**src/rtl/bullet_collider.sv**
```systemverilog
// Raster-time bullet/asteroid collision detector: accumulates hits over a frame, then
// reports held reset/hit flags and a saturating score. Optional ship collision: BULLET_COLLIDER_SHIP_EN.
module bullet_collider #(
    parameter int NUM_AST     = 8,
    parameter int H_ACTIVE    = 640,
    parameter int V_ACTIVE    = 480,
    parameter int HOLD_CYCLES = 400000,
    parameter int SCORE_W     = 16
) (
    input  logic               clk_25mhz,
    input  logic               resetn,
    input  logic [9:0]         px,
    input  logic [9:0]         py,
    input  logic [3:0]         bullet_pixel,
    input  logic [NUM_AST-1:0] ast_pixel,
    input  logic               ship_pixel,
    output logic [3:0]         bullet_reset,
    output logic [NUM_AST-1:0] ast_hit,
    output logic               ship_hit,
    output logic [SCORE_W-1:0] score
);
    localparam int CNT_W = $clog2(HOLD_CYCLES + 1);
    localparam int PC_W  = $clog2(NUM_AST + 1);
    localparam int SUM_W = SCORE_W + PC_W;
    localparam logic [9:0]       H_LIM     = 10'(H_ACTIVE);
    localparam logic [9:0]       V_LIM     = 10'(V_ACTIVE);
    localparam logic [SUM_W-1:0] SCORE_MAX = {{PC_W{1'b0}}, {SCORE_W{1'b1}}};
    localparam logic [CNT_W-1:0] CNT_LOAD  = CNT_W'(HOLD_CYCLES - 1);

    function automatic logic [PC_W-1:0] popcount(input logic [NUM_AST-1:0] v);
        logic [PC_W-1:0] n;
        n = {PC_W{1'b0}};
        for (int i = 0; i < NUM_AST; i++) begin
            n = n + PC_W'(v[i]);
        end
        return n;
    endfunction

    typedef enum logic [1:0] {
        SCAN   = 2'd0,
        REPORT = 2'd1,
        HOLD   = 2'd2
    } state_t;

    state_t             state_r;
    logic [CNT_W-1:0]   cnt_r;
    logic [3:0]         b_stk_r;
    logic [NUM_AST-1:0] a_stk_r;
    logic [3:0]         bullet_reset_r;
    logic [NUM_AST-1:0] ast_hit_r;
    logic [SCORE_W-1:0] score_r;

    logic               active_s;
    logic               frame_end_s;
    logic [3:0]         b_pair_s;
    logic [NUM_AST-1:0] a_pair_s;
    logic [SUM_W-1:0]   sum_s;
    logic [SCORE_W-1:0] score_next_s;

    // Per-pixel pair detection: a bullet hits if any asteroid shares its pixel, and vice versa.
    always_comb begin
        active_s    = (px < H_LIM) && (py < V_LIM);
        frame_end_s = (px == 10'd0) && (py == V_LIM);
        b_pair_s    = 4'b0000;
        a_pair_s    = {NUM_AST{1'b0}};
        if (active_s) begin
            b_pair_s = bullet_pixel & {4{|ast_pixel}};
            a_pair_s = ast_pixel & {NUM_AST{|bullet_pixel}};
        end else begin
            b_pair_s = 4'b0000;
            a_pair_s = {NUM_AST{1'b0}};
        end
    end

    // Saturating score update from the asteroids destroyed this frame.
    always_comb begin
        sum_s        = {{PC_W{1'b0}}, score_r} + {{SCORE_W{1'b0}}, popcount(a_stk_r)};
        score_next_s = score_r;
        if (sum_s > SCORE_MAX) begin
            score_next_s = SCORE_MAX[SCORE_W-1:0];
        end else begin
            score_next_s = sum_s[SCORE_W-1:0];
        end
    end

    // Frame hit accumulators; REPORT hands them off and restarts accumulation.
    always_ff @(posedge clk_25mhz or negedge resetn) begin
        if (!resetn) begin
            b_stk_r <= 4'b0000;
            a_stk_r <= {NUM_AST{1'b0}};
        end else if (state_r == REPORT) begin
            b_stk_r <= b_pair_s;
            a_stk_r <= a_pair_s;
        end else begin
            b_stk_r <= b_stk_r | b_pair_s;
            a_stk_r <= a_stk_r | a_pair_s;
        end
    end

    // Report/hold sequencer with registered outputs.
    always_ff @(posedge clk_25mhz or negedge resetn) begin
        if (!resetn) begin
            state_r        <= SCAN;
            cnt_r          <= {CNT_W{1'b0}};
            bullet_reset_r <= 4'b0000;
            ast_hit_r      <= {NUM_AST{1'b0}};
            score_r        <= {SCORE_W{1'b0}};
        end else begin
            case (state_r)
                SCAN: begin
                    if (frame_end_s) begin
                        state_r <= REPORT;
                    end
                end
                REPORT: begin
                    bullet_reset_r <= b_stk_r;
                    ast_hit_r      <= a_stk_r;
                    score_r        <= score_next_s;
                    cnt_r          <= CNT_LOAD;
                    state_r        <= HOLD;
                end
                HOLD: begin
                    // A new frame end pre-empts the hold and replaces the outputs.
                    if (frame_end_s) begin
                        state_r <= REPORT;
                    end else if (cnt_r == {CNT_W{1'b0}}) begin
                        bullet_reset_r <= 4'b0000;
                        ast_hit_r      <= {NUM_AST{1'b0}};
                        state_r        <= SCAN;
                    end else begin
                        cnt_r <= cnt_r - CNT_W'(1);
                    end
                end
                default: begin
                    bullet_reset_r <= 4'b0000;
                    ast_hit_r      <= {NUM_AST{1'b0}};
                    state_r        <= SCAN;
                end
            endcase
        end
    end

`ifdef BULLET_COLLIDER_SHIP_EN
    logic ship_hit_r;

    // Ship damage latches until the next hard reset.
    always_ff @(posedge clk_25mhz or negedge resetn) begin
        if (!resetn) begin
            ship_hit_r <= 1'b0;
        end else if (active_s && ship_pixel && (|ast_pixel)) begin
            ship_hit_r <= 1'b1;
        end else begin
            ship_hit_r <= ship_hit_r;
        end
    end

    assign ship_hit = ship_hit_r;
`else
    logic ship_unused_s;
    assign ship_unused_s = ship_pixel;
    assign ship_hit      = 1'b0;
`endif

    assign bullet_reset = bullet_reset_r;
    assign ast_hit      = ast_hit_r;
    assign score        = score_r;

endmodule

```
**config.mk**
```make
export PLATFORM = ihp-sg13g2
export DESIGN_NAME = bullet_collider
export DESIGN_NICKNAME = d
export VERILOG_FILES = /design/src/rtl/bullet_collider.sv
export SDC_FILE = /design/constraint.sdc
export NUM_CORES = 1
export LEC_CHECK = 0
export BUFFER_PORTS_ARGS = -buffer_cell sg13g2_buf_4
export CAP_MARGIN = 15
export CORE_ASPECT_RATIO = 0.5
export CORE_MARGIN = 20
export CORE_UTILIZATION = 40
export CTS_CLUSTER_DIAMETER = 40
export CTS_CLUSTER_SIZE = 4
export DETAILED_ROUTE_END_ITERATION = 8
export GPL_TIMING_DRIVEN = 0
export SLEW_MARGIN = 20
export SYNTH_ARGS = -nofsm -noshare
export SYNTH_HDL_FRONTEND = slang
export SYNTH_SLANG_ARGS = --single-unit
```
**constraint.sdc**
```tcl
create_clock -name clk_25mhz -period 2.57 [get_ports clk_25mhz]
set_clock_uncertainty 0.15 [all_clocks]
set_input_delay 0.257 -clock clk_25mhz [delete_from_list [all_inputs] [get_ports clk_25mhz]]
set_output_delay 0.257 -clock clk_25mhz [all_outputs]
set_load 0.05 [all_outputs]
```
==> results.md, run 1 <==
- Status: finished with violations
- Failing checks: max-fanout violations
- Int Power: 0.002340 W
- R2r setup slk: 0.10 ns
- Max incr delay on CP: approximately 0.22 ns
- Die ar.: about 0.028 mm^2
- Final Slew Violations: 0
- Delay-heaviest family, CP: simple AND/OR/NAND/NOR gates
- Max Root-Sink Buffers: 2
- Share of cells above drive strength 1: roughly 18%
- Syn_area_per_cell: ~16 um^2
- Net Sw Power: around 0.00045 W
- Metal2 Wirelength: slightly above 7 mm
- WHS Path Cells: 3
- CP Data Required Time: around 2.6 ns
- 1st-iter DRT viols: roughly 160
- RR Startpoint: a_stk_r[2]
- Worst Path Max Fanout: 8
- Initial antenna violation count: 0
- Syn Nets: about 440
- DR DRC count: 0
- Comb power frac: 5.8%
- Top sig layer: Metal4
- Inserted Diodes: 0
- Area of the multi-input gates: ~0.0029 mm^2
- IO Pins: 64
- Bufs and invs on worst path: 5
- Worst Hold Launch: bullet_pixel[2]
- GRT Util Overall: between 6 and 7%
- Area Growth Syn to Fin: 33.38%
- Compound-gate portion of the synthesized area: 15.17%
- Core Util, Final: between 50% and 60%
- Net Sw Frac: between 10% and 20%
- Arrival time at the worst endpoint: roughly 2.5 ns
- Lkg Pwr: 465.8 nW
- Final hold vios: 0
- Worst IR Drop VDD: roughly 5.2 mV
- Critical path launch point type: flop
- First-pass GRT wire length: about 21 mm
- Max H-tree Level: 4
- Post-synthesis mux area share: 4.635%
- Min Tclk post-route: between 2 and 2.5 ns
- Commonest cells after routing, fill and taps aside: 62 x buf_4, 61 x dfrbpq_1, 50 x buf_1
- Slew of the pin with the lowest slew margin: 0.3818 ns
- Nature of the critical path endpoint: flop
- Syn Std Cell Area: around 0.0063 mm^2
- Synthesized flop and latch total: about 60
- Routability congestion estimate: 0.5368
- Total core area: about 0.015 mm^2
- Setup CP Type: flop to flop
- Post-synthesis simple-gate area fraction: ~22%
- Nets: approximately 570
- Cell count after synthesis: between 400 and 500
- DR WL Metal3: 6.019 mm
- Synth area leaders: dfrbpq_1 47%, a22oi_1 4.8%, mux2_1 4.0%, o21ai_1 4.0%, inv_1 3.9%
- Largest family of logic cells by synthesized area: simple AND/OR/NAND/NOR gates
- Xor/xnor share of the synthesized area: under 10%
- Relative slew slack: 84.77%
- Netlist cell types: 34
- Post-synthesis sequential area ratio: a little under half
- Sequential cell area: around 0.003 mm^2
- Commonest non-fill, non-tap cell in the layout: buf_4
- Sequential fraction of design power: 48.3%
- Max-fanout violation count: 1
- Die extent in x: around 220 um
- DR WL/cell: roughly 25 um
- Via Count: between 3,000 and 4,000
- Clock network power share: ~46%
- Worst Hold Path EP: b_stk_r[2]
- Fin Setup TNS: 0 ns
- Final setup viols: 0
- Cell at the slowest stage of the critical path: nand4_1
- CTS tree: done
- Critical-path cell list: buf_8 > buf_1 > and2_1 > a221oi_1 > and2_1 > buf_2 > mux2_1 > o21ai_1 > nand4_1 > a21oi_2 > nand4_1 > buf_4 > buf_1 > o21ai_1
- Routed vias/inst: 6.130
- Hold Path Class: primary input to flop
- Maxcap violations: 0
- Crit share post-route: 95.94%
- Placement Rows: 22
- Routed Antenna Nets: 0
- Number of port buffers: 61
- CTS root buf: buf_8
- Tap cell instance count: 0
- Worst skew pair latency: 0.29 ns
- CTS sink cnt: 61
- Die extent in y: around 130 um
- Number of fill cells: ~770
- Synth area leader: dfrbpq_1
- Worst-path clk slew: 0.03 ns
- Power Density: about 330 mW/mm^2
- CTS Buf Count: 17
- Pin count of the biggest net entering global routing: 17
- Yosys warns: 1
- Congestion Overflow GR: 0
- Synth top area share: about 47%
- Register-to-Register Path Depth: 14
- Starting Density: a little over two fifths
- Vias in the first global route: ~3,300
- Fmax: 0.4056 GHz
- Total wire length: between 10 and 15 mm
- Detailed placer's ending HPWL: around 10 mm
- Metal4 routed WL: between 400 and 500 um
- Initial DRT Pass Iterations: 4
- Reg-to-reg critical path endpoint: score[3]
## kinds of logic after synthesis
family	after synthesis
simple gates	152
compound gates	95
buf+inv	69
flops	61
mux	16
xor+xnor	15
other cells	1
## metrics by stage
stage	area (um^2)	instances	hold WS [ns]	power (W)	setup WS (ns)
3_5_place_dp	7425	497	0.1345	0.001509	-0.03537
2_1_floorplan	6343	409	0.1200	0.001440	0.4252
6_report	8461	540	0.01458	0.002795	0.1044
3_3_place_gp	7229	470	0.1289	0.001497	0.3138
5_1_grt	8461	540	0.02476	0.002868	-0.02845
4_1_cts	8377	529	0.008378	0.002813	0.008629
## per-layer routing
layer / track usage, % / vias to the layer above
Metal4: 0 / 0
Metal2: 16.64 / 1492
Metal3: 10.74 / 72
Metal1: - / 1746
Metal5: 0 / -
## what timing repair did
action,CTS,global route
hold endpoints to repair,11,0
gates resized for setup,0,2
setup buffers,1,11
endpoints found under the setup margin,8,10
pin swaps,1,9
hold buffers,11,0
## state kept, by name, summed over array words and instances (netlist names)
name / cells
a_stk_r: 8
ast_hit: 8
b_stk_r: 4
bullet_reset: 4
cnt_r: 19
score: 16
state_r: 2
## cell type report
class,instances,area share (%)
repair buffers,111,15.98
plain buffers,23,2.595
clock inverters,3,0.1930
inverters,46,2.959
tie cells,1,0.08578
clock buffers,17,8.857
flip-flops and latches,61,35.32
multi-input cells,278,34.01
## worst min-delay path, cell delays in order
cell and delay [ns]:
buf_4 0.06, a22oi_1 0.07, inv_1 0.04
## Yosys cell counts (all sizes together)
cell type,instances
a21oi,28
nand3b,3
nand4,14
and4,2
dfrbpq,61
or3,3
nor3,16
or2,7
and2,9
inv,46
nor4,11
nor2b,2
nand2b,5
and3,7
tielo,1
o21ai,28
a21o,8
buf,23
mux2,16
a221oi,3
xnor2,10
xor2,5
nand3,13
nor2,24
nand2,34
or4,2
a22oi,28
## power by group through the flow
stage	sequential (W)	clock [W]	combinational [W]
after floorplan	0.00135	0	0.0000920
after global placement	0.00136	0	0.000141
after detailed placement	0.00136	0	0.000152
after CTS	0.00135	0.00130	0.000162
after global routing	0.00135	0.00134	0.000176
final	0.00135	0.00128	0.000162
## how the worst max path moves through the flow
stage	start	slack, ns	cells past startpoint	end
final	a_stk_r[2]	0.10	14	score[3]
after CTS	a_stk_r[0]	0.009	14	score[3]
after floorplan	score[0]	0.43	11	score[5]
after global routing	a_stk_r[2]	-0.03	14	score[5]
after global placement	score[0]	0.31	11	score[5]
after detailed placement	a_stk_r[0]	-0.04	13	score[3]
Power figures use the tool's default switching activity.
==> run 2: changes to the inputs <==
--- a/config.mk
+++ b/config.mk
@@ -9,11 +9,12 @@
 export CAP_MARGIN = 15
 export CORE_ASPECT_RATIO = 0.5
 export CORE_MARGIN = 20
-export CORE_UTILIZATION = 40
+export CORE_UTILIZATION = 57
 export CTS_CLUSTER_DIAMETER = 40
 export CTS_CLUSTER_SIZE = 4
 export DETAILED_ROUTE_END_ITERATION = 8
 export GPL_TIMING_DRIVEN = 0
+export PLACE_DENSITY = 0.82
 export SLEW_MARGIN = 20
 export SYNTH_ARGS = -nofsm -noshare
 export SYNTH_HDL_FRONTEND = slang
==> run 2 against run 1 <==
Effect of this change: the flow still finishes with violations (max-fanout violations); non-clock buffer count shrank 7; register-to-register slack gained 0.03 ns; worst hold slack lost 0.012 ns; global-route usage grew 2.4 points; maximum frequency grew 1.3%; first-iteration DRC count grew 13%; critical endpoint is now score[6].
==> results.md, run 2 (synthesis gave the netlist of run 1 again) <==
- Critical path launch point type: flop
- Largest register FFs: 19 (unchanged)
- Failing checks: max-fanout violations
- Nature of the critical path endpoint: flop
- Arrival time at the worst endpoint: 2.44 ns (-0.04 ns)
- Worst IR Drop VDD: 6.441 mV (+25%)
- Setup CP Type: flop to flop
- CTS Buf Count: 17 (unchanged)
- Slew of the pin with the lowest slew margin: 0.3627 ns (-0.01917 ns)
- Routability congestion estimate: 0.5865 (+9.3%)
- Detailed placer's ending HPWL: 9.890 mm (-1.1%)
- Area Growth Syn to Fin: 32.18%
- DR WL/cell: 26.42 um (+5.7%)
- Status: finished with violations
- Pin count of the biggest net entering global routing: 17 (unchanged)
- Max Root-Sink Buffers: 2 (unchanged)
- Total core area: 0.01069 mm^2 (-28%)
- Fmax: 0.4107 GHz (+1.3%)
- Top reg by flops: cnt_r
- Total wire length: 14.08 mm (+4.3%)
- IO Pins: 64 (unchanged)
- Hold Path Class: primary input to flop
- Unrepaired setup endpoints after global routing: false
- Vias in the first global route: 3,327 (+0.36%)
- Die ar.: 0.02168 mm^2 (-23%)
- Inserted Diodes: 0 (unchanged)
- Maxcap violations: 0 (unchanged)
- Placement Rows: 19 (-14%)
- Nets: 567 (-1.2%)
- R2r setup slk: 0.13 ns (+0.03 ns)
- Lkg Pwr: 220.5 nW (-53%)
- Final setup viols: 0 (unchanged)
- Net Sw Frac: 16.14% (-0.12 points)
- Final Slew Violations: 0 (unchanged)
- Worst-path clk slew: 0.03 ns (about the same)
- Routed Antenna Nets: 0 (unchanged)
- Commonest non-fill, non-tap cell in the layout: buf_4
- CTS sink cnt: 61 (unchanged)
- Sequential fraction of design power: 48.4% (about the same)
- Max H-tree Level: 4 (unchanged)
- Final hold vios: 0 (unchanged)
- Initial antenna violation count: 0 (unchanged)
- Via Count: 3,391 (+2.4%)
- GRT Util Overall: 9.017% (+2.4 points)
- Clock network power share: 45.8% (about the same)
- Number of port buffers: 61 (unchanged)
- 1st-iter DRT viols: 184 (+13%)
- Crit share post-route: 94.75% (-1.2 points)
- Int Power: 0.002338 W (-0.11%)
- CTS root buf: buf_8
- Worst skew pair latency: 0.29 ns (about the same)
- Routed vias/inst: 6.362 (+3.8%)
- Hold slack: 0.002946 ns (-0.01163 ns)
- Die extent in y: 114.6 um (-11%)
- Tap cell instance count: 0 (unchanged)
- Worst Path Max Fanout: 8 (unchanged)
- CTS tree: done
- Relative slew slack: 85.54% (+0.76 points)
- Power Density: 332.5 mW/mm^2 (+0.65%)
- DR DRC count: 0 (unchanged)
- Comb power frac: 5.8% (about the same)
- Max-fanout violation count: 1 (unchanged)
- Share of cells above drive strength 1: 18.01% (+0.42 points)
- Initial DRT Pass Iterations: 4 (unchanged)
- Net Sw Power: 0.0004498 W (-1.0%)
- Congestion Overflow GR: 0 (unchanged)
- Min Tclk post-route: 2.435 ns (-0.03058 ns)
- CP Data Required Time: 2.58 ns (about the same)
- Starting Density: 59.35% (+16 points)
- Commonest cells after routing, fill and taps aside: 62 x buf_4, 61 x dfrbpq_1, 49 x inv_1
- Core Util, Final: 78.46% (+21 points)
- Die extent in x: 189.2 um (-13%)
- First-pass GRT wire length: 22.16 mm (+4.5%)
[run 2: layout make-up]
type / count / area, um^2
plain buffers: 23 / 219.5
clock buffers: 17 / 749.3
clock inverters: 3 / 16.33
fillers: 417 / 2302
inverters: 46 / 250.4
multi-input cells: 278 / 2878
flip-flops and latches: 61 / 2988
tie cells: 1 / 7.258
repair buffers: 104 / 1276
[run 2: layer usage]
| metal | GRT usage, % | vias up | routed length, um | share of wire, % |
|---|---|---|---|---|
| Metal5 | 0 | - | 0 | 0 |
| Metal1 | - | 1720 | - | - |
| Metal3 | 13.46 | 131 | 5920 | 42 |
| Metal2 | 23.69 | 1540 | 7410 | 53 |
| Metal4 | 0.5485 | 0 | 751 | 5.3 |
[run 2: what timing repair did]
item	CTS	global route
endpoints found under the hold margin	8	0
pin swaps	2	6
hold buffers	8	0
setup endpoints to repair	8	9
resized for setup	0	3
setup buffers	2	6
[run 2: final timing paths]
path | from | end | cells after the start
min in group asynchronous | resetn | bullet_reset[0] | 2
setup reg to reg | a_stk_r[2] | score[6] | 14
setup / recovery | a_stk_r[2] | score[6] | 14
max in group asynchronous | resetn | cnt_r[18] | 4
hold / removal | ast_pixel[2] | a_stk_r[2] | 3
hold reg to reg | cnt_r[16] | cnt_r[16] | 2
[run 2: metrics by stage]
step,setup TNS [ns],instances,worst slack [ns],cell area [um^2],power [W]
floorplan,0,409,0.4252,6343,0.001440
global placement,0,470,0.3296,7229,0.001495
detailed placement,-0.08883,497,-0.02961,7425,0.001505
CTS,0,527,0.06181,8335,0.002789
global route,0,533,0.01296,8384,0.002852
finish,0,533,0.1349,8384,0.002788
[run 2: power groups by stage]
stage | Sequential [W] | Combinational [W] | Clock [W]
2_1_floorplan | 0.00135 | 0.0000920 | 0
3_3_place_gp | 0.00136 | 0.000139 | 0
3_5_place_dp | 0.00136 | 0.000150 | 0
4_1_cts | 0.00135 | 0.000160 | 0.00128
5_1_grt | 0.00135 | 0.000178 | 0.00132
6_report | 0.00135 | 0.000161 | 0.00128
[run 2: worst max-delay path, stage by stage, from the launching register on]
cell	delay, ns
dfrbpq_1	0.18
buf_8	0.08
buf_2	0.13
and2_1	0.11
a221oi_1	0.23
and2_1	0.14
buf_2	0.11
mux2_1	0.18
o21ai_1	0.18
nand4_1	0.19
a21oi_2	0.13
nand4_1	0.16
buf_4	0.12
buf_1	0.15
o21ai_1	0.07
==> run 3: changes to the inputs <==
--- a/config.mk
+++ b/config.mk
@@ -9,12 +9,14 @@
 export CAP_MARGIN = 15
 export CORE_ASPECT_RATIO = 0.5
 export CORE_MARGIN = 20
-export CORE_UTILIZATION = 57
+export CORE_UTILIZATION = 58
+export CTS_BUF_LIST = sg13g2_buf_8
 export CTS_CLUSTER_DIAMETER = 40
 export CTS_CLUSTER_SIZE = 4
 export DETAILED_ROUTE_END_ITERATION = 8
 export GPL_TIMING_DRIVEN = 0
-export PLACE_DENSITY = 0.82
+export PLACE_DENSITY = 0.83
+export RECOVER_POWER = 50
 export SLEW_MARGIN = 20
 export SYNTH_ARGS = -nofsm -noshare
 export SYNTH_HDL_FRONTEND = slang
==> constraint.sdc (replaced) <==
create_clock -name clk_25mhz -period 2.57 [get_ports clk_25mhz]
set_clock_uncertainty 0.15 [all_clocks]
set_input_delay 0 -clock clk_25mhz [delete_from_list [all_inputs] [get_ports clk_25mhz]]
set_output_delay 0 -clock clk_25mhz [all_outputs]
set_load 0.05 [all_outputs]
==> run 3 against run 2 <==
Effect of this change: the flow still finishes with violations (max-fanout violations); die area decreased by 1.2%; clock power decreased by 41%; sequential power about the same; core utilization increased by 1.3 points; sequential share of layout area increased by 1.7 points; first-iteration DRC count increased by 86%; maximum frequency decreased by 0.62%; cell count increased by 1.3%; routed wire length increased by 6.5%; worst setup slack got worse by 0.015 ns; combinational power increased by 7%; global-route usage increased by 0.61 points.
==> results.md, run 3 (synthesis gave the netlist of run 1 again) <==
- Delay-heaviest family, CP: XOR/XNOR gates
- Failing checks: max-fanout violations
- Tap cell instance count: 0 (unchanged)
- Min Tclk post-route: 2.450 ns (+0.01518 ns)
- DR DRC count: 0 (unchanged)
- Area Growth Syn to Fin: 26.09%
- Inserted Diodes: 0 (unchanged)
- Max Root-Sink Buffers: 2 (unchanged)
- Total core area: 0.01003 mm^2 (-6.2%)
- Fmax: 0.4081 GHz (-0.62%)
- Final Slew Violations: 0 (unchanged)
- Max H-tree Level: 4 (unchanged)
- Relative slew slack: 84.90% (-0.64 points)
- Worst Path Max Fanout: 8 (unchanged)
- Nature of the critical path endpoint: flop
- Via Count: 3,651 (+7.7%)
- Finished Layout Cells: 540 (+1.3%)
- Routability congestion estimate: 0.5986 (+2.1%)
- Number of port buffers: 61 (unchanged)
- Max incr delay on CP: 0.24 ns (about the same)
- Commonest cells after routing, fill and taps aside: 67 x buf_1, 61 x dfrbpq_1, 49 x inv_1
- CP Data Required Time: 2.51 ns (-0.07 ns)
- Pin count of the biggest net entering global routing: 17 (unchanged)
- Final setup viols: 0 (unchanged)
- Detailed placer's ending HPWL: 10.58 mm (+6.9%)
- IO Pins: 64 (unchanged)
- Slew of the pin with the lowest slew margin: 0.3786 ns (+0.01594 ns)
- Setup WS pre-CTS: -0.06963 ns (-0.04002 ns)
- Maxcap violations: 0 (unchanged)
- Vias in the first global route: 3,518 (+5.7%)
- Commonest non-fill, non-tap cell in the layout: buf_1
- Hold Path Class: primary input to async pin
- Die ar.: 0.02141 mm^2 (-1.2%)
- Hold slack: 0.03140 ns (+0.02845 ns)
- Cell at the slowest stage of the critical path: xnor2_1
- Starting Density: 63.26% (+3.9 points)
- CTS sink cnt: 61 (unchanged)
- Final hold vios: 0 (unchanged)
- Placement Rows: 18 (-1)
- GRT Util Overall: 9.626% (+0.61 points)
- Worst skew pair latency: 0.22 ns (-0.07 ns)
- Routed vias/inst: 6.761 (+6.3%)
- Dpl cells: 496 (-0.20%)
- Largest register FFs: 19 (unchanged)
- Final Instance Area: 0.007998 mm^2 (-4.6%)
- Fin worst setup slack: 0.1198 ns (-0.01518 ns)
- 1st-iter DRT viols: 343 (+86%)
- Critical-path cell list: buf_8 > buf_1 > xor2_1 > xnor2_1 > xnor2_1 > nand2_1 > nand4_1 > nand4_1 > a21oi_2 > nand4_1 > buf_4 > buf_1 > o21ai_1
- Most used cell, CP: nand4_1
- Max-fanout violation count: 1 (unchanged)
- Share of cells above drive strength 1: 13.70% (-4.3 points)
- CTS Buf Count: 17 (unchanged)
- Lkg Pwr: 192.2 nW (-13%)
- Initial antenna violation count: 0 (unchanged)
- Critical path launch point type: flop
- Unrepaired setup endpoints after global routing: false
- Crit share post-route: 95.34% (+0.59 points)
- Worst IR Drop VDD: 3.617 mV (-44%)
- Power Density: 284.5 mW/mm^2 (-14%)
- Die extent in y: 113.9 um (-0.57%)
- CTS root buf: buf_8
- Nets: 574 (+1.2%)
- Setup CP Type: flop to flop
- Die extent in x: 187.9 um (-0.68%)
- CTS tree: done
- Bufs and invs on worst path: 4 (-1)
- Congestion Overflow GR: 0 (unchanged)
- Status: finished with violations
- Initial DRT Pass Iterations: 5 (+1)
- Total wire length: 15.00 mm (+6.5%)
- DR WL/cell: 27.78 um (+5.2%)
- Worst-path clk slew: 0.03 ns (about the same)
- Top reg by flops: cnt_r
- Arrival time at the worst endpoint: 2.39 ns (-0.05 ns)
- Dpl cell area: 0.007417 mm^2 (about the same)
- Routed Antenna Nets: 0 (unchanged)
- First-pass GRT wire length: 23.54 mm (+6.2%)
## run 3: what timing repair did
action                                  in CTS  in global routing
gates resized for setup                      0                  4
hold buffers                                16                  0
endpoints found under the setup margin       8                  9
endpoints found under the hold margin       13                  0
pin swaps                                    1                  6
setup buffers                                1                  7
## run 3: path summary, 6_finish.rpt
check,startpoint,to,slack (ns),cells after the start
setup reg to reg,a_stk_r[2],score[3],0.12,13
min in group clk_25mhz,py[9],b_stk_r[3],0.05,5
setup / recovery,a_stk_r[2],score[3],0.12,13
hold / removal,resetn,score[5],0.03,2
hold reg to reg,cnt_r[7],cnt_r[7],0.15,2
max in group asynchronous,resetn,bullet_reset[1],1.65,4
## run 3: report_power, final
part	internal (W)	switching, W
sequential	0.00131	0.0000343
clock	0.000483	0.000272
combinational	0.0000963	0.0000768
## run 3: layout make-up
| class | count | area, um^2 |
|---|---|---|
| plain buffers | 23 | 219.5 |
| clock buffers | 17 | 401.0 |
| clock inverters | 3 | 16.33 |
| fillers | 384 | 2029 |
| inverters | 46 | 250.4 |
| multi-input cells | 278 | 2883 |
| flip-flops and latches | 61 | 2988 |
| tie cells | 1 | 7.258 |
| repair buffers | 111 | 1232 |
## run 3: layer usage
metal | track usage, % | wire length [um] | vias up
Metal5 | 0 | 91 | -
Metal4 | 0.6608 | 1421 | 11
Metal3 | 13.80 | 6021 | 246
Metal2 | 25.99 | 7469 | 1656
Metal1 | - | - | 1738
## run 3: stage by stage
step | setup TNS [ns] | util [%] | power, W
finish | 0 | 79.77 | 0.002276
global route | 0 | 79.77 | 0.002340
CTS | 0 | 80.82 | 0.002274
detailed placement | -0.4472 | 73.98 | 0.001512
global placement | 0 | 72.10 | 0.001492
floorplan | 0 | - | 0.001440
## run 3: worst reg2reg max path, stage delays in order, from the launching register on
cell      delay (ns)
dfrbpq_1        0.18
buf_8           0.08
buf_1           0.17
xor2_1          0.20
xnor2_1         0.24
xnor2_1         0.22
nand2_1         0.12
nand4_1         0.10
nand4_1         0.20
a21oi_2         0.15
nand4_1         0.16
buf_4           0.12
buf_1           0.15
o21ai_1         0.07
